--- src/rtl/icache_refill_pkg.sv ---
// Shared types and helpers for the L1 I-cache refill controller.
// The constants below describe the default configuration (256-bit line, 64-bit beats).
package icache_refill_pkg;

  typedef enum logic [2:0] {
    IDLE,
    REQ,
    FILL,
    WRITE,
    SETTLE
  } icrState_t;

  localparam int LINE_W_DEF = 256;
  localparam int BEAT_W_DEF = 64;
  localparam int BEATS      = LINE_W_DEF / BEAT_W_DEF;
  localparam int BEAT_IDX_W = (BEATS > 1) ? $clog2(BEATS) : 1;
  localparam int OFFSET_W   = $clog2(LINE_W_DEF / 8);

  // Clear the byte-offset-within-line bits of an address.
  function automatic logic [63:0] lineAlign(input logic [63:0] addr, input int unsigned offW);
    lineAlign = addr & ~((64'd1 << offW) - 64'd1);
  endfunction

endpackage

--- src/rtl/icache_line_assembler.sv ---
// Collects response beats into a full cache line, lowest-addressed beat in the low bits.
// One register slot per beat; the beat index selects which slot captures.
module icache_line_assembler
  import icache_refill_pkg::*;
#(
  parameter int LINE_W = LINE_W_DEF,
  parameter int BEAT_W = BEAT_W_DEF
) (
  input  logic              clk,
  input  logic              reset,
  input  logic              clear,
  input  logic              beatValid,
  input  logic [BEAT_W-1:0] beatData,
  output logic [LINE_W-1:0] line,
  output logic              lastBeat
);

  localparam int NB    = LINE_W / BEAT_W;
  localparam int IDX_W = (NB > 1) ? $clog2(NB) : 1;

  logic [IDX_W-1:0]           beatIdx;
  logic [NB-1:0][BEAT_W-1:0]  beats;

  assign lastBeat = beatValid && (beatIdx == IDX_W'(NB - 1));
  assign line     = beats;

  // Beat index restarts at each request handshake and advances per accepted beat.
  always_ff @(posedge clk) begin
    if (reset || clear)  beatIdx <= '0;
    else if (beatValid)  beatIdx <= lastBeat ? '0 : beatIdx + 1'b1;
  end

  for (genvar b = 0; b < NB; b++) begin : gBeat
    logic [BEAT_W-1:0] slot;
    // Each slot captures only the beat addressed to it.
    always_ff @(posedge clk) begin
      if (reset)                                       slot <= '0;
      else if (beatValid && beatIdx == IDX_W'(b))      slot <= beatData;
    end
    assign beats[b] = slot;
  end

endmodule

--- src/rtl/icache_refill_ctrl.sv ---
// L1 I-cache refill sequencer: captures a miss, issues one line request, assembles
// the returned beats and writes the line into the cache. One refill outstanding.
// Optional build macro ICR_TIMEOUT_EN: abort a refill when beats stop arriving.
module icache_refill_ctrl
  import icache_refill_pkg::*;
#(
  parameter int ADDR_W  = 32,
  parameter int LINE_W  = LINE_W_DEF,
  parameter int BEAT_W  = BEAT_W_DEF,
  parameter int TIMEOUT = 255
) (
  input  logic              clk,
  input  logic              reset,
  input  logic              flush_i,
  input  logic              miss_i,
  input  logic [ADDR_W-1:0] missAddr_i,
  output logic              memReqValid_o,
  output logic [ADDR_W-1:0] memReqAddr_o,
  input  logic              memReqReady_i,
  input  logic              memRspValid_i,
  input  logic [BEAT_W-1:0] memRspData_i,
  output logic              wrEnable_o,
  output logic [ADDR_W-1:0] wrAddr_o,
  output logic [LINE_W-1:0] instBlock_o,
  output logic              busy_o,
  output logic              timeout_o
);

  localparam int OFF_W = $clog2(LINE_W / 8);

  icrState_t         state;
  logic [ADDR_W-1:0] lineAddr;
  logic [ADDR_W-1:0] alignedMiss;
  logic              discard;
  logic              beatValid;
  logic              fillClear;
  logic              lastBeat;
  logic              tmoHit;

  assign alignedMiss = ADDR_W'(lineAlign(64'(missAddr_i), OFF_W));
  // Beats outside FILL are an interface error and never reach the line register.
  assign beatValid   = (state == FILL) && memRspValid_i;
  assign fillClear   = (state == REQ) && memReqReady_i;

  icache_line_assembler #(
    .LINE_W (LINE_W),
    .BEAT_W (BEAT_W)
  ) uAsm (
    .clk       (clk),
    .reset     (reset),
    .clear     (fillClear),
    .beatValid (beatValid),
    .beatData  (memRspData_i),
    .line      (instBlock_o),
    .lastBeat  (lastBeat)
  );

`ifdef ICR_TIMEOUT_EN
  localparam int TMO_W = $clog2(TIMEOUT + 1);
  logic [TMO_W-1:0] tmoCnt;

  // Abort once TIMEOUT consecutive FILL cycles have passed without a beat.
  assign tmoHit = (state == FILL) && !memRspValid_i && (tmoCnt == TMO_W'(TIMEOUT - 1));

  // Idle-cycle counter: only runs in FILL, restarts on every beat.
  always_ff @(posedge clk) begin
    if (reset || state != FILL || memRspValid_i) tmoCnt <= '0;
    else                                         tmoCnt <= tmoCnt + 1'b1;
  end

  // Sticky timeout flag; only reset clears it.
  always_ff @(posedge clk) begin
    if (reset)       timeout_o <= 1'b0;
    else if (tmoHit) timeout_o <= 1'b1;
  end
`else
  assign tmoHit    = 1'b0;
  assign timeout_o = 1'b0;
`endif

  // Refill FSM with registered outputs; the request stays valid through a flush
  // because the memory side cannot retract it, so a flush only marks the line discarded.
  always_ff @(posedge clk) begin
    if (reset) begin
      state         <= IDLE;
      lineAddr      <= '0;
      discard       <= 1'b0;
      memReqValid_o <= 1'b0;
      memReqAddr_o  <= '0;
      wrEnable_o    <= 1'b0;
      wrAddr_o      <= '0;
      busy_o        <= 1'b0;
    end else begin
      case (state)
        IDLE: begin
          if (miss_i && !flush_i) begin
            lineAddr      <= alignedMiss;
            memReqAddr_o  <= alignedMiss;
            memReqValid_o <= 1'b1;
            discard       <= 1'b0;
            busy_o        <= 1'b1;
            state         <= REQ;
          end
        end
        REQ: begin
          if (flush_i) discard <= 1'b1;
          if (memReqReady_i) begin
            memReqValid_o <= 1'b0;
            state         <= FILL;
          end
        end
        FILL: begin
          if (flush_i) discard <= 1'b1;
          if (lastBeat) begin
            if (discard || flush_i) begin
              state <= SETTLE;
            end else begin
              wrEnable_o <= 1'b1;
              wrAddr_o   <= lineAddr;
              state      <= WRITE;
            end
          end else if (tmoHit) begin
            state <= SETTLE;
          end
        end
        WRITE: begin
          wrEnable_o <= 1'b0;
          state      <= SETTLE;
        end
        SETTLE: begin
          // The cache's miss flag is stale here; wait a cycle before accepting a new one.
          busy_o <= 1'b0;
          state  <= IDLE;
        end
        default: state <= IDLE;
      endcase
    end
  end

endmodule
--- config.mk ---
export PLATFORM = ihp-sg13g2
export DESIGN_NAME = icache_refill_ctrl
export DESIGN_NICKNAME = d
export VERILOG_FILES = /design/src/rtl/icache_refill_pkg.sv /design/src/rtl/icache_line_assembler.sv /design/src/rtl/icache_refill_ctrl.sv
export SDC_FILE = /design/constraint.sdc
export NUM_CORES = 1
export LEC_CHECK = 0
export ABC_AREA = 1
export BUFFER_PORTS_ARGS = -buffer_cell sg13g2_buf_2
export CORE_ASPECT_RATIO = 1.2
export CORE_MARGIN = 35
export CORE_UTILIZATION = 35
export CTS_CLUSTER_SIZE = 4
export DETAILED_ROUTE_END_ITERATION = 8
export SETUP_SLACK_MARGIN = 0.3
export SLEW_MARGIN = 25
export SYNTH_ARGS = -nofsm -noshare
export SYNTH_HDL_FRONTEND = slang
export SYNTH_HIERARCHICAL = 1
export SYNTH_SLANG_ARGS = --single-unit
--- constraint.sdc ---
create_clock -name clk -period 1.5 [get_ports clk]
set_input_delay 0.075 -clock clk [delete_from_list [all_inputs] [get_ports clk]]
set_output_delay 0.075 -clock clk [all_outputs]
set_load 0.03 [all_outputs]
==> summary.md, run 1 <==
| Metric | Value |
|---|---|
| Max-fanout violation count | 1 |
| Synth Flop Type | dfrbpq_1 |
| Grt Metal3 use | 0.159 |
| Final nets | between 3,000 and 4,000 |
| Period utilization | 0.907 |
| Leakage | 2900 nW |
| Hold_sp | memReqReady_i |
| Synthesized area | slightly above 30,000 um^2 |
| Initial Util | 0.356 |
| Synth warn | 4 |
| FILL cells | about 4,500 |
| Initial antenna violation count | 0 |
| Layout area overhead | 53.1% |
| Register Area | ~16,000 um^2 |
| Synth top cells by count | 377 x nand2_1, 319 x dfrbpq_1, 255 x nor2_1 |
| CP max FO | 7 |
| Reg2reg start | state[0] |
| # diodes | 0 |
| Synth area leader | dfrbpq_1 |
| Count leader, synth | nand2_1 |
| Cts bufs inserted | 97 |
| Tapcells | 0 |
| CTS sink count | 319 |
| Worst Hold Class | input port to flop |
| Final hold vios | 0 |
| Final clock skew | 0.0116 ns |
| Fmax | between 0.7 and 0.8 GHz |
| Placed inst area | roughly 36,000 um^2 |
| Post-route cell area | 46,400 um^2 |
| VDD IR max | approximately 13,000 uV |
| Metal4 Track Usage GR | 0 |
| Die X | 339 um |
| Post-DP HPWL | 67,000 um |
| Slew headroom | 0.894 |
| I/O Pins | 426 |
| Setup TNS | 0 ns |
| Mapped Cells | 1,893 |
| Cell area power density | 642 nW/um^2 |
| Worst hold margin | 0.0654 ns |
| Aggregate global routing overflow | 0 |
| Slew Viols, Final | 0 |
| Reg2reg end | uAsm/gBeat[3].slot[43] |
| Max Cap Viol | 0 |
| Root Driver | buf_16 |
| Antenna Nets Post-Route | 0 |
| Final worst path period need | 1.36 ns |
| Top cells by area, synth | dfrbpq_1 52%, nand2_1 9.0%, nor2_1 6.1%, nor2_2 4.6%, buf_8 4.2% |
| TritonCTS clock tree | built |
| Max Root-Sink Buffers | 3 |
| CP Data Arrival Time | 1.56 ns |
| Via count | 14,500 |
| Unique masters post-synth | 25 |
| Slew at the pin with the worst max-slew slack | between 0.2 and 0.3 ns |
| DRC Markers | 0 |
| Syn Area/Cell | ~16 um^2 |
| Worst skew pair latency | 0.32 ns |
| Synthesized flop and latch total | 319 |
| PortBufs | 409 |
| Clock Pin Slew Worst Setup and Hold Paths | about 0.020 ns |
| Via count normalized by instance count | approximately 5 |
| Core Region | around 85,000 um^2 |
| CTS H-tree lvls | 4 |
| All-Layer GR Usage | 0.0810 |
| Synth top area share | 0.516 |
| Endpoints failing setup | 0 |
| RSZ-0062 raised after global routing | true |
| Failing checks | max-fanout violations |
| First-pass GRT wire length | ~120,000 um |
| GR Util Metal2 | 0.164 |
| Die area | approximately 130,000 um^2 |
| Pre-CTS WS | -0.0174 ns |
| Worst setup path category | flop to flop |
| Status | complete, but fails checks |
| Reg2Reg Depth | 13 |
| CP startpoint | state[0] |
| Global placement routability congestion | 0.617 |
| Grt peak-use layer | Metal2 |
| Share of cells above drive strength 1 | 0.410 |
| Worst EP required | around 1.7 ns |
| Area of the multi-input gates | roughly 12,000 um^2 |
| Pin count of the biggest net entering global routing | 17 |
| Die Ht | 392 um |
| Reg2reg setup slack | around 0.14 ns |
| DR WL/cell | 29.1 um |
| Critical path startpoint category | flop |
| Worst hold path endpoint | memReqValid_o |
| First DRT Iteration DRCs | 622 |
| Hold depth | 4 |
| Final worst setup slack | 0.139 ns |
| Register area share after synthesis | 0.516 |
| Crit. End Element | flop |
| Vias in the first global route | 15,200 |
| Site Rows | 84 |
| WL final | 86,400 um |
| Pre-antenna DRT Iters | 4 |
[timing repair]
action                                 in CTS  in global routing
setup endpoints to repair                 285                310
gates resized for setup                   272                320
pin swaps                                  57                 52
endpoints found under the hold margin     119                  0
setup buffers                              41                 21
hold buffers                               92                  0
[worst max path at each step]
stage / endpoint / slack (ns) / cells past startpoint
after floorplan: wrAddr_o[14] / 0.08 / 16
after global placement: uAsm/gBeat[1].slot[49] / 0.05 / 9
after detailed placement: uAsm/gBeat[1].slot[60] / -0.02 / 9
after CTS: wrAddr_o[19] / 0.18 / 14
after global routing: uAsm/gBeat[3].slot[43] / 0.06 / 13
final: uAsm/gBeat[3].slot[43] / 0.14 / 13
[where the power goes]
group | total (mW) | internal, mW | switching (mW)
clock | 12.9 | 9.38 | 3.49
sequential | 12.6 | 12.4 | 0.260
combinational | 4.29 | 1.91 | 2.38
[sequential cells by signal (all words and copies together), names as in the netlist]
register and cells:
uAsm/gBeat.slot 256, uAsm/beatIdx 2, wrEnable_o 1, memReqAddr_o 27
discard 1, busy_o 1, memReqValid_o 1, wrAddr_o 27
state 3
[metrics by stage]
step | instances | total power, mW | utilization
3_3_place_gp | 2710 | 15.7 | 0.420
6_report | 2966 | 29.8 | 0.544
3_5_place_dp | 2710 | 15.8 | 0.420
2_1_floorplan | 2220 | 14.8 | -
4_1_cts | 2945 | 29.3 | 0.516
5_1_grt | 2966 | 30.7 | 0.544
[kinds of logic after synthesis]
| logic type | count (synthesis) | synth area share |
|---|---|---|
| and+or+nand+nor | 1262 | 0.363 |
| AOI/OAI and AO/OA | 5 | 0.00150 |
| buffers and inverters | 304 | 0.119 |
| DFF | 319 | 0.516 |
| other | 3 | 0.000719 |
[cell usage in the layout (no fill, tap or decap), types with 106 or more instances in the layout]
cell,instances
buf_2,439
buf_16,163
tiehi,319
buf_1,110
nand3_1,136
nor2_1,146
inv_1,165
dfrbpq_1,317
nand2_1,237
nand2_2,209
nor2b_1,106
nor2_2,237
[metal layers]
metal	vias up	wire length, um
Metal5	-	40
Metal1	7791	-
Metal4	8	1070
Metal2	6462	39700
Metal3	222	45600
[critical path: stages (launching register included)]
cell and delay [ns]:
dfrbpq_2 0.18, nor2_2 0.08, nand2_2 0.06, nor2b_2 0.06
buf_2 0.09, nand3_1 0.10, buf_4 0.12, buf_1 0.09
buf_8 0.10, buf_8 0.10, buf_4 0.10, nand2b_2 0.03
nand2_2 0.05, nor2_2 0.07
[area by class of cell]
cell class | count | area share
Clock buffer | 101 | 0.0955
Multi-Input combinational cell | 1267 | 0.260
Inverter | 172 | 0.0212
Clock inverter | 1 | 0.000117
Tie cell | 330 | 0.0516
Sequential cell | 319 | 0.337
Timing Repair Buffer | 776 | 0.235
Note: power is estimated with default switching activity, not from simulation.
==> run 2: changes to the inputs <==
--- a/config.mk
+++ b/config.mk
@@ -9,12 +9,12 @@
 export BUFFER_PORTS_ARGS = -buffer_cell sg13g2_buf_2
 export CORE_ASPECT_RATIO = 1.2
 export CORE_MARGIN = 35
-export CORE_UTILIZATION = 35
+export CORE_UTILIZATION = 45
 export CTS_CLUSTER_SIZE = 4
 export DETAILED_ROUTE_END_ITERATION = 8
+export PLACE_DENSITY = 0.74
 export SETUP_SLACK_MARGIN = 0.3
 export SLEW_MARGIN = 25
 export SYNTH_ARGS = -nofsm -noshare
 export SYNTH_HDL_FRONTEND = slang
-export SYNTH_HIERARCHICAL = 1
 export SYNTH_SLANG_ARGS = --single-unit
==> run 2 against run 1 <==
Effect of this change:
- the run still ends with max-fanout violations unresolved
- critical endpoint is now uAsm.gBeat[1].slot[44]
- die area down 27%
- count of clock-buffer cells in the layout is 4 lower
- sequential share of layout area is 0.49 points higher
- largest power group unchanged
- final cell count fell by 7.0%
- synthesized cell count fell by 13%
- synthesized area shrank 13%
- clock skew decreased by 0.0038 ns
- setup slack got worse by 0.11 ns
- routed wire length rose by 13%
- cell area down 1.4%
- hold slack worse by 0.0063 ns
- power decreased by 5.0%
==> summary.md, run 2 <==
| Metric | Value |
|---|---|
| Die area | 97,300 um^2 (was 133,000 um^2) |
| All-Layer GR Usage | 0.104 (was 0.0810) |
| Register area share after synthesis | 0.595 (was 0.516) |
| DRC Markers | 0 (unchanged) |
| DR WL/cell | 35.5 um (was 29.1 um) |
| CTS H-tree lvls | 4 (unchanged) |
| Period utilization | 0.982 (was 0.907) |
| Reg2reg setup slack | 0.03 ns (was 0.14 ns) |
| Worst hold path endpoint | state[2] (was memReqValid_o) |
| Vias in the first global route | 14,000 (was 15,200) |
| CP max FO | 8 (was 7) |
| Hold_sp | memRspValid_i (was memReqReady_i) |
| Slew headroom | 0.888 (was 0.894) |
| Crit. End Element | flop (unchanged) |
| Max reg flops | 256 (unchanged) |
| Hold depth | 5 (was 4) |
| Worst setup path category | flop to flop (unchanged) |
| Layout area overhead | 73.9% (was 53.1%) |
| Syn Area/Cell | 15.9 um^2 (was 16.0 um^2) |
| Die X | 291 um (was 339 um) |
| Final nets | 2,860 (was 3,065) |
| Clock power share | 0.458 (was 0.432) |
| Switching Share | 0.198 (was 0.206) |
| PortBufs | 409 (unchanged) |
| CTS sink count | 319 (unchanged) |
| Final hold vios | 0 (unchanged) |
| Post-DP HPWL | 59,700 um (was 67,000 um) |
| Top reg by flops | uAsm.gBeat.slot (was uAsm/gBeat.slot) |
| Synth top area share | 0.595 (was 0.516) |
| Synth top cells by count | 551 x nor2_1, 319 x dfrbpq_1, 294 x nand2_1 (was 377 x nand2_1, 319 x dfrbpq_1, 255 x nor2_1) |
| Post-synthesis simple-gate area fraction | 0.293 (was 0.363) |
| Synthesized area | 26,300 um^2 (was 30,300 um^2) |
| First DRT Iteration DRCs | 1,414 (was 622) |
| Final worst path period need | 1.47 ns (was 1.36 ns) |
| Xor/xnor share of the synthesized area | 0 (unchanged) |
| Reg2reg end | uAsm.gBeat[1].slot[44] (was uAsm/gBeat[3].slot[43]) |
| Total power | 28.3 mW (was 29.8 mW) |
| VDD IR max | 10,200 uV (was 12,800 uV) |
| P_int | 22.7 mW (was 23.7 mW) |
| Synth warn | 1 (was 4) |
| CP Data Arrival Time | 1.71 ns (was 1.56 ns) |
| Synthesized flop and latch total | 319 (unchanged) |
| Worst EP required | 1.73 ns (was 1.69 ns) |
| Mapped Cells | 1,654 (was 1,893) |
| Comb pwr share | 0.107 (was 0.144) |
| Via count normalized by instance count | 5.77 (was 4.88) |
| First-pass GRT wire length | 114,000 um (was 121,000 um) |
| Worst skew pair latency | 0.40 ns (was 0.32 ns) |
| Count leader, synth | nor2_1 (was nand2_1) |
| Most frequent cells in the layout | 421 x buf_2, 319 x tiehi, 317 x dfrbpq_1, 302 x nor2_1, 250 x nor2_2 (was 439 x buf_2, 319 x tiehi, 317 x dfrbpq_1, 237 x nand2_1, 237 x nor2_2) |
| Synth area leader | dfrbpq_1 (unchanged) |
| Max-fanout violation count | 1 (unchanged) |
| Worst Hold Class | input port to flop (unchanged) |
| Failing checks | max-fanout violations (unchanged) |
| Biggest regs | uAsm.gBeat.slot x256, memReqAddr_o x27, wrAddr_o x27 (was uAsm/gBeat.slot x256, memReqAddr_o x27, wrAddr_o x27) |
| Core Region | 57,500 um^2 (was 85,200 um^2) |
| Root Driver | buf_8 (was buf_16) |
| Pre-antenna DRT Iters | 5 (was 4) |
| Net Switching | 5.61 mW (was 6.13 mW) |
| Initial Util | 0.457 (was 0.356) |
| Mux cell area share after synthesis | 0 (unchanged) |
| I/O Pins | 426 (unchanged) |
| RSZ-0062 raised after global routing | true (unchanged) |
| Initial antenna violation count | 0 (unchanged) |
| Post-synthesis compound-gate area fraction | 0.0318 (was 0.00150) |
| Final clock skew | 0.00774 ns (was 0.0116 ns) |
| Leakage | 1330 nW (was 2900 nW) |
| Slew at the pin with the worst max-slew slack | 0.280 ns (was 0.267 ns) |
| Endpoints failing setup | 0 (unchanged) |
| Via count | 15,900 (was 14,500) |
| Max Root-Sink Buffers | 3 (unchanged) |
| Placed inst area | 32,700 um^2 (was 35,800 um^2) |
| # diodes | 0 (unchanged) |
| Reg2Reg Depth | 13 (unchanged) |
| Critical path startpoint category | flop (unchanged) |
| Status | complete, but fails checks (unchanged) |
| Aggregate global routing overflow | 0 (unchanged) |
| Slew Viols, Final | 0 (unchanged) |
| WL final | 97,800 um (was 86,400 um) |
| Pin count of the biggest net entering global routing | 17 (unchanged) |
| Cell area power density | 619 nW/um^2 (was 642 nW/um^2) |
| Synth Flop Type | dfrbpq_1 (unchanged) |
| Die Ht | 335 um (was 392 um) |
| Tapcells | 0 (unchanged) |
| Power share of the sequential group | 0.435 (was 0.424) |
| Largest family of logic cells by synthesized area | simple AND/OR/NAND/NOR gates (unchanged) |
| Global placement routability congestion | 0.599 (was 0.617) |
| Most common cell after layout, fill and taps aside | buf_2 (unchanged) |
| Top cells by area, synth | dfrbpq_1 59%, nor2_1 15%, nand2_1 8.1%, nor3_1 4.5%, inv_1 2.2% (was dfrbpq_1 52%, nand2_1 9.0%, nor2_1 6.1%, nor2_2 4.6%, buf_8 4.2%) |
| Unique masters post-synth | 22 (was 25) |
| Fmax | 0.679 GHz (was 0.735 GHz) |
| Share of cells above drive strength 1 | 0.425 (was 0.410) |
| Reg2reg start | state[1] (was state[0]) |
| Clock Pin Slew Worst Setup and Hold Paths | 0.02 ns (about the same) |
| Max Cap Viol | 0 (unchanged) |
| Post-route cell area | 45,700 um^2 (was 46,400 um^2) |
| Antenna Nets Post-Route | 0 (unchanged) |
| Cts bufs inserted | 97 (unchanged) |
| TritonCTS clock tree | built (unchanged) |
| Site Rows | 69 (was 84) |
-- run 2: cell types whose count changed after synthesis, sizes merged, moves of 56 or more --
| cell | before | now |
|---|---|---|
| nand3 | 136 | 31 |
| nor2 | 383 | 552 |
| a21oi | 3 | 59 |
| nand2 | 446 | 296 |
| inv | 172 | 107 |
| nor3 | 35 | 132 |
| nor2b | 132 | 2 |
| nand2b | 129 | 0 |
-- run 2: layout make-up --
type	instances	area, um^2
sequential	319	15600
inverter	107	644
fill	1793	11700
timing repair buffer	797	12000
clock inverter	1	5.44
tie	330	2400
multi-input combinational	1106	10600
clock buffer	97	4380
-- run 2: worst max-delay path, stage by stage (launching register included) --
cell and delay [ns]:
dfrbpq_2 0.18, inv_2 0.03, nor3_2 0.10, buf_1 0.11
nand2_2 0.09, buf_1 0.10, inv_2 0.03, nand2_2 0.10
buf_8 0.12, inv_16 0.04, buf_16 0.09, buf_16 0.08
nor2_2 0.05, nor3_2 0.18
-- run 2: how the worst max path moves through the flow --
stage | from | slack (ns) | endpoint | depth (start not counted)
after floorplan | state[0] | 0.48 | wrAddr_o[23] | 9
after global placement | state[1] | 0.04 | uAsm.gBeat[1].slot[23] | 9
after detailed placement | state[1] | 0.04 | uAsm.gBeat[1].slot[9] | 9
after CTS | state[1] | 0.22 | state[1] | 15
after global routing | state[1] | -0.05 | uAsm.gBeat[2].slot[48] | 13
final | state[1] | 0.03 | uAsm.gBeat[1].slot[44] | 13
-- run 2: power groups by stage --
stage	clock, mW	combinational, mW	sequential [mW]
after floorplan	0	0.845	12.7
after global placement	0	1.94	12.3
after detailed placement	0	1.98	12.3
after CTS	12.8	2.35	12.3
after global routing	13.3	3.22	12.3
final	13.0	3.04	12.3
-- run 2: cells by family after synthesis --
| logic type | count (synthesis) |
|---|---|
| AO/OA/AOI/OAI | 92 |
| buffers and inverters | 227 |
| other | 2 |
| flip-flops | 319 |
| AND/OR/NAND/NOR | 1014 |
-- run 2: metrics by stage --
stage | hold slack (ns) | util | setup WS, ns | TNS (ns) | std cells
floorplan | 0.193 | - | 0.478 | 0 | 1982
global placement | 0.276 | 0.568 | 0.0425 | 0 | 2464
CTS | -0.0276 | 0.696 | 0.222 | 0 | 2691
detailed placement | 0.277 | 0.568 | 0.0382 | 0 | 2467
finish | 0.0591 | 0.796 | 0.0266 | 0 | 2757
global route | 0.0326 | 0.796 | -0.0498 | -0.133 | 2757
-- run 2: routing by layer --
metal	track usage	vias up	wire length, um
Metal5	0	-	25
Metal4	0.00308	8	8940
Metal3	0.157	945	36600
Metal2	0.269	7679	52300
Metal1	-	7279	-
-- run 2: timing repair --
item,4_1_cts,5_1_grt
cloned,0,0
setup buffers,31,66
hold buffers,95,0
hold endpoints to repair,289,0
pin swaps,17,135
gates resized for setup,174,684
endpoints found under the setup margin,256,282
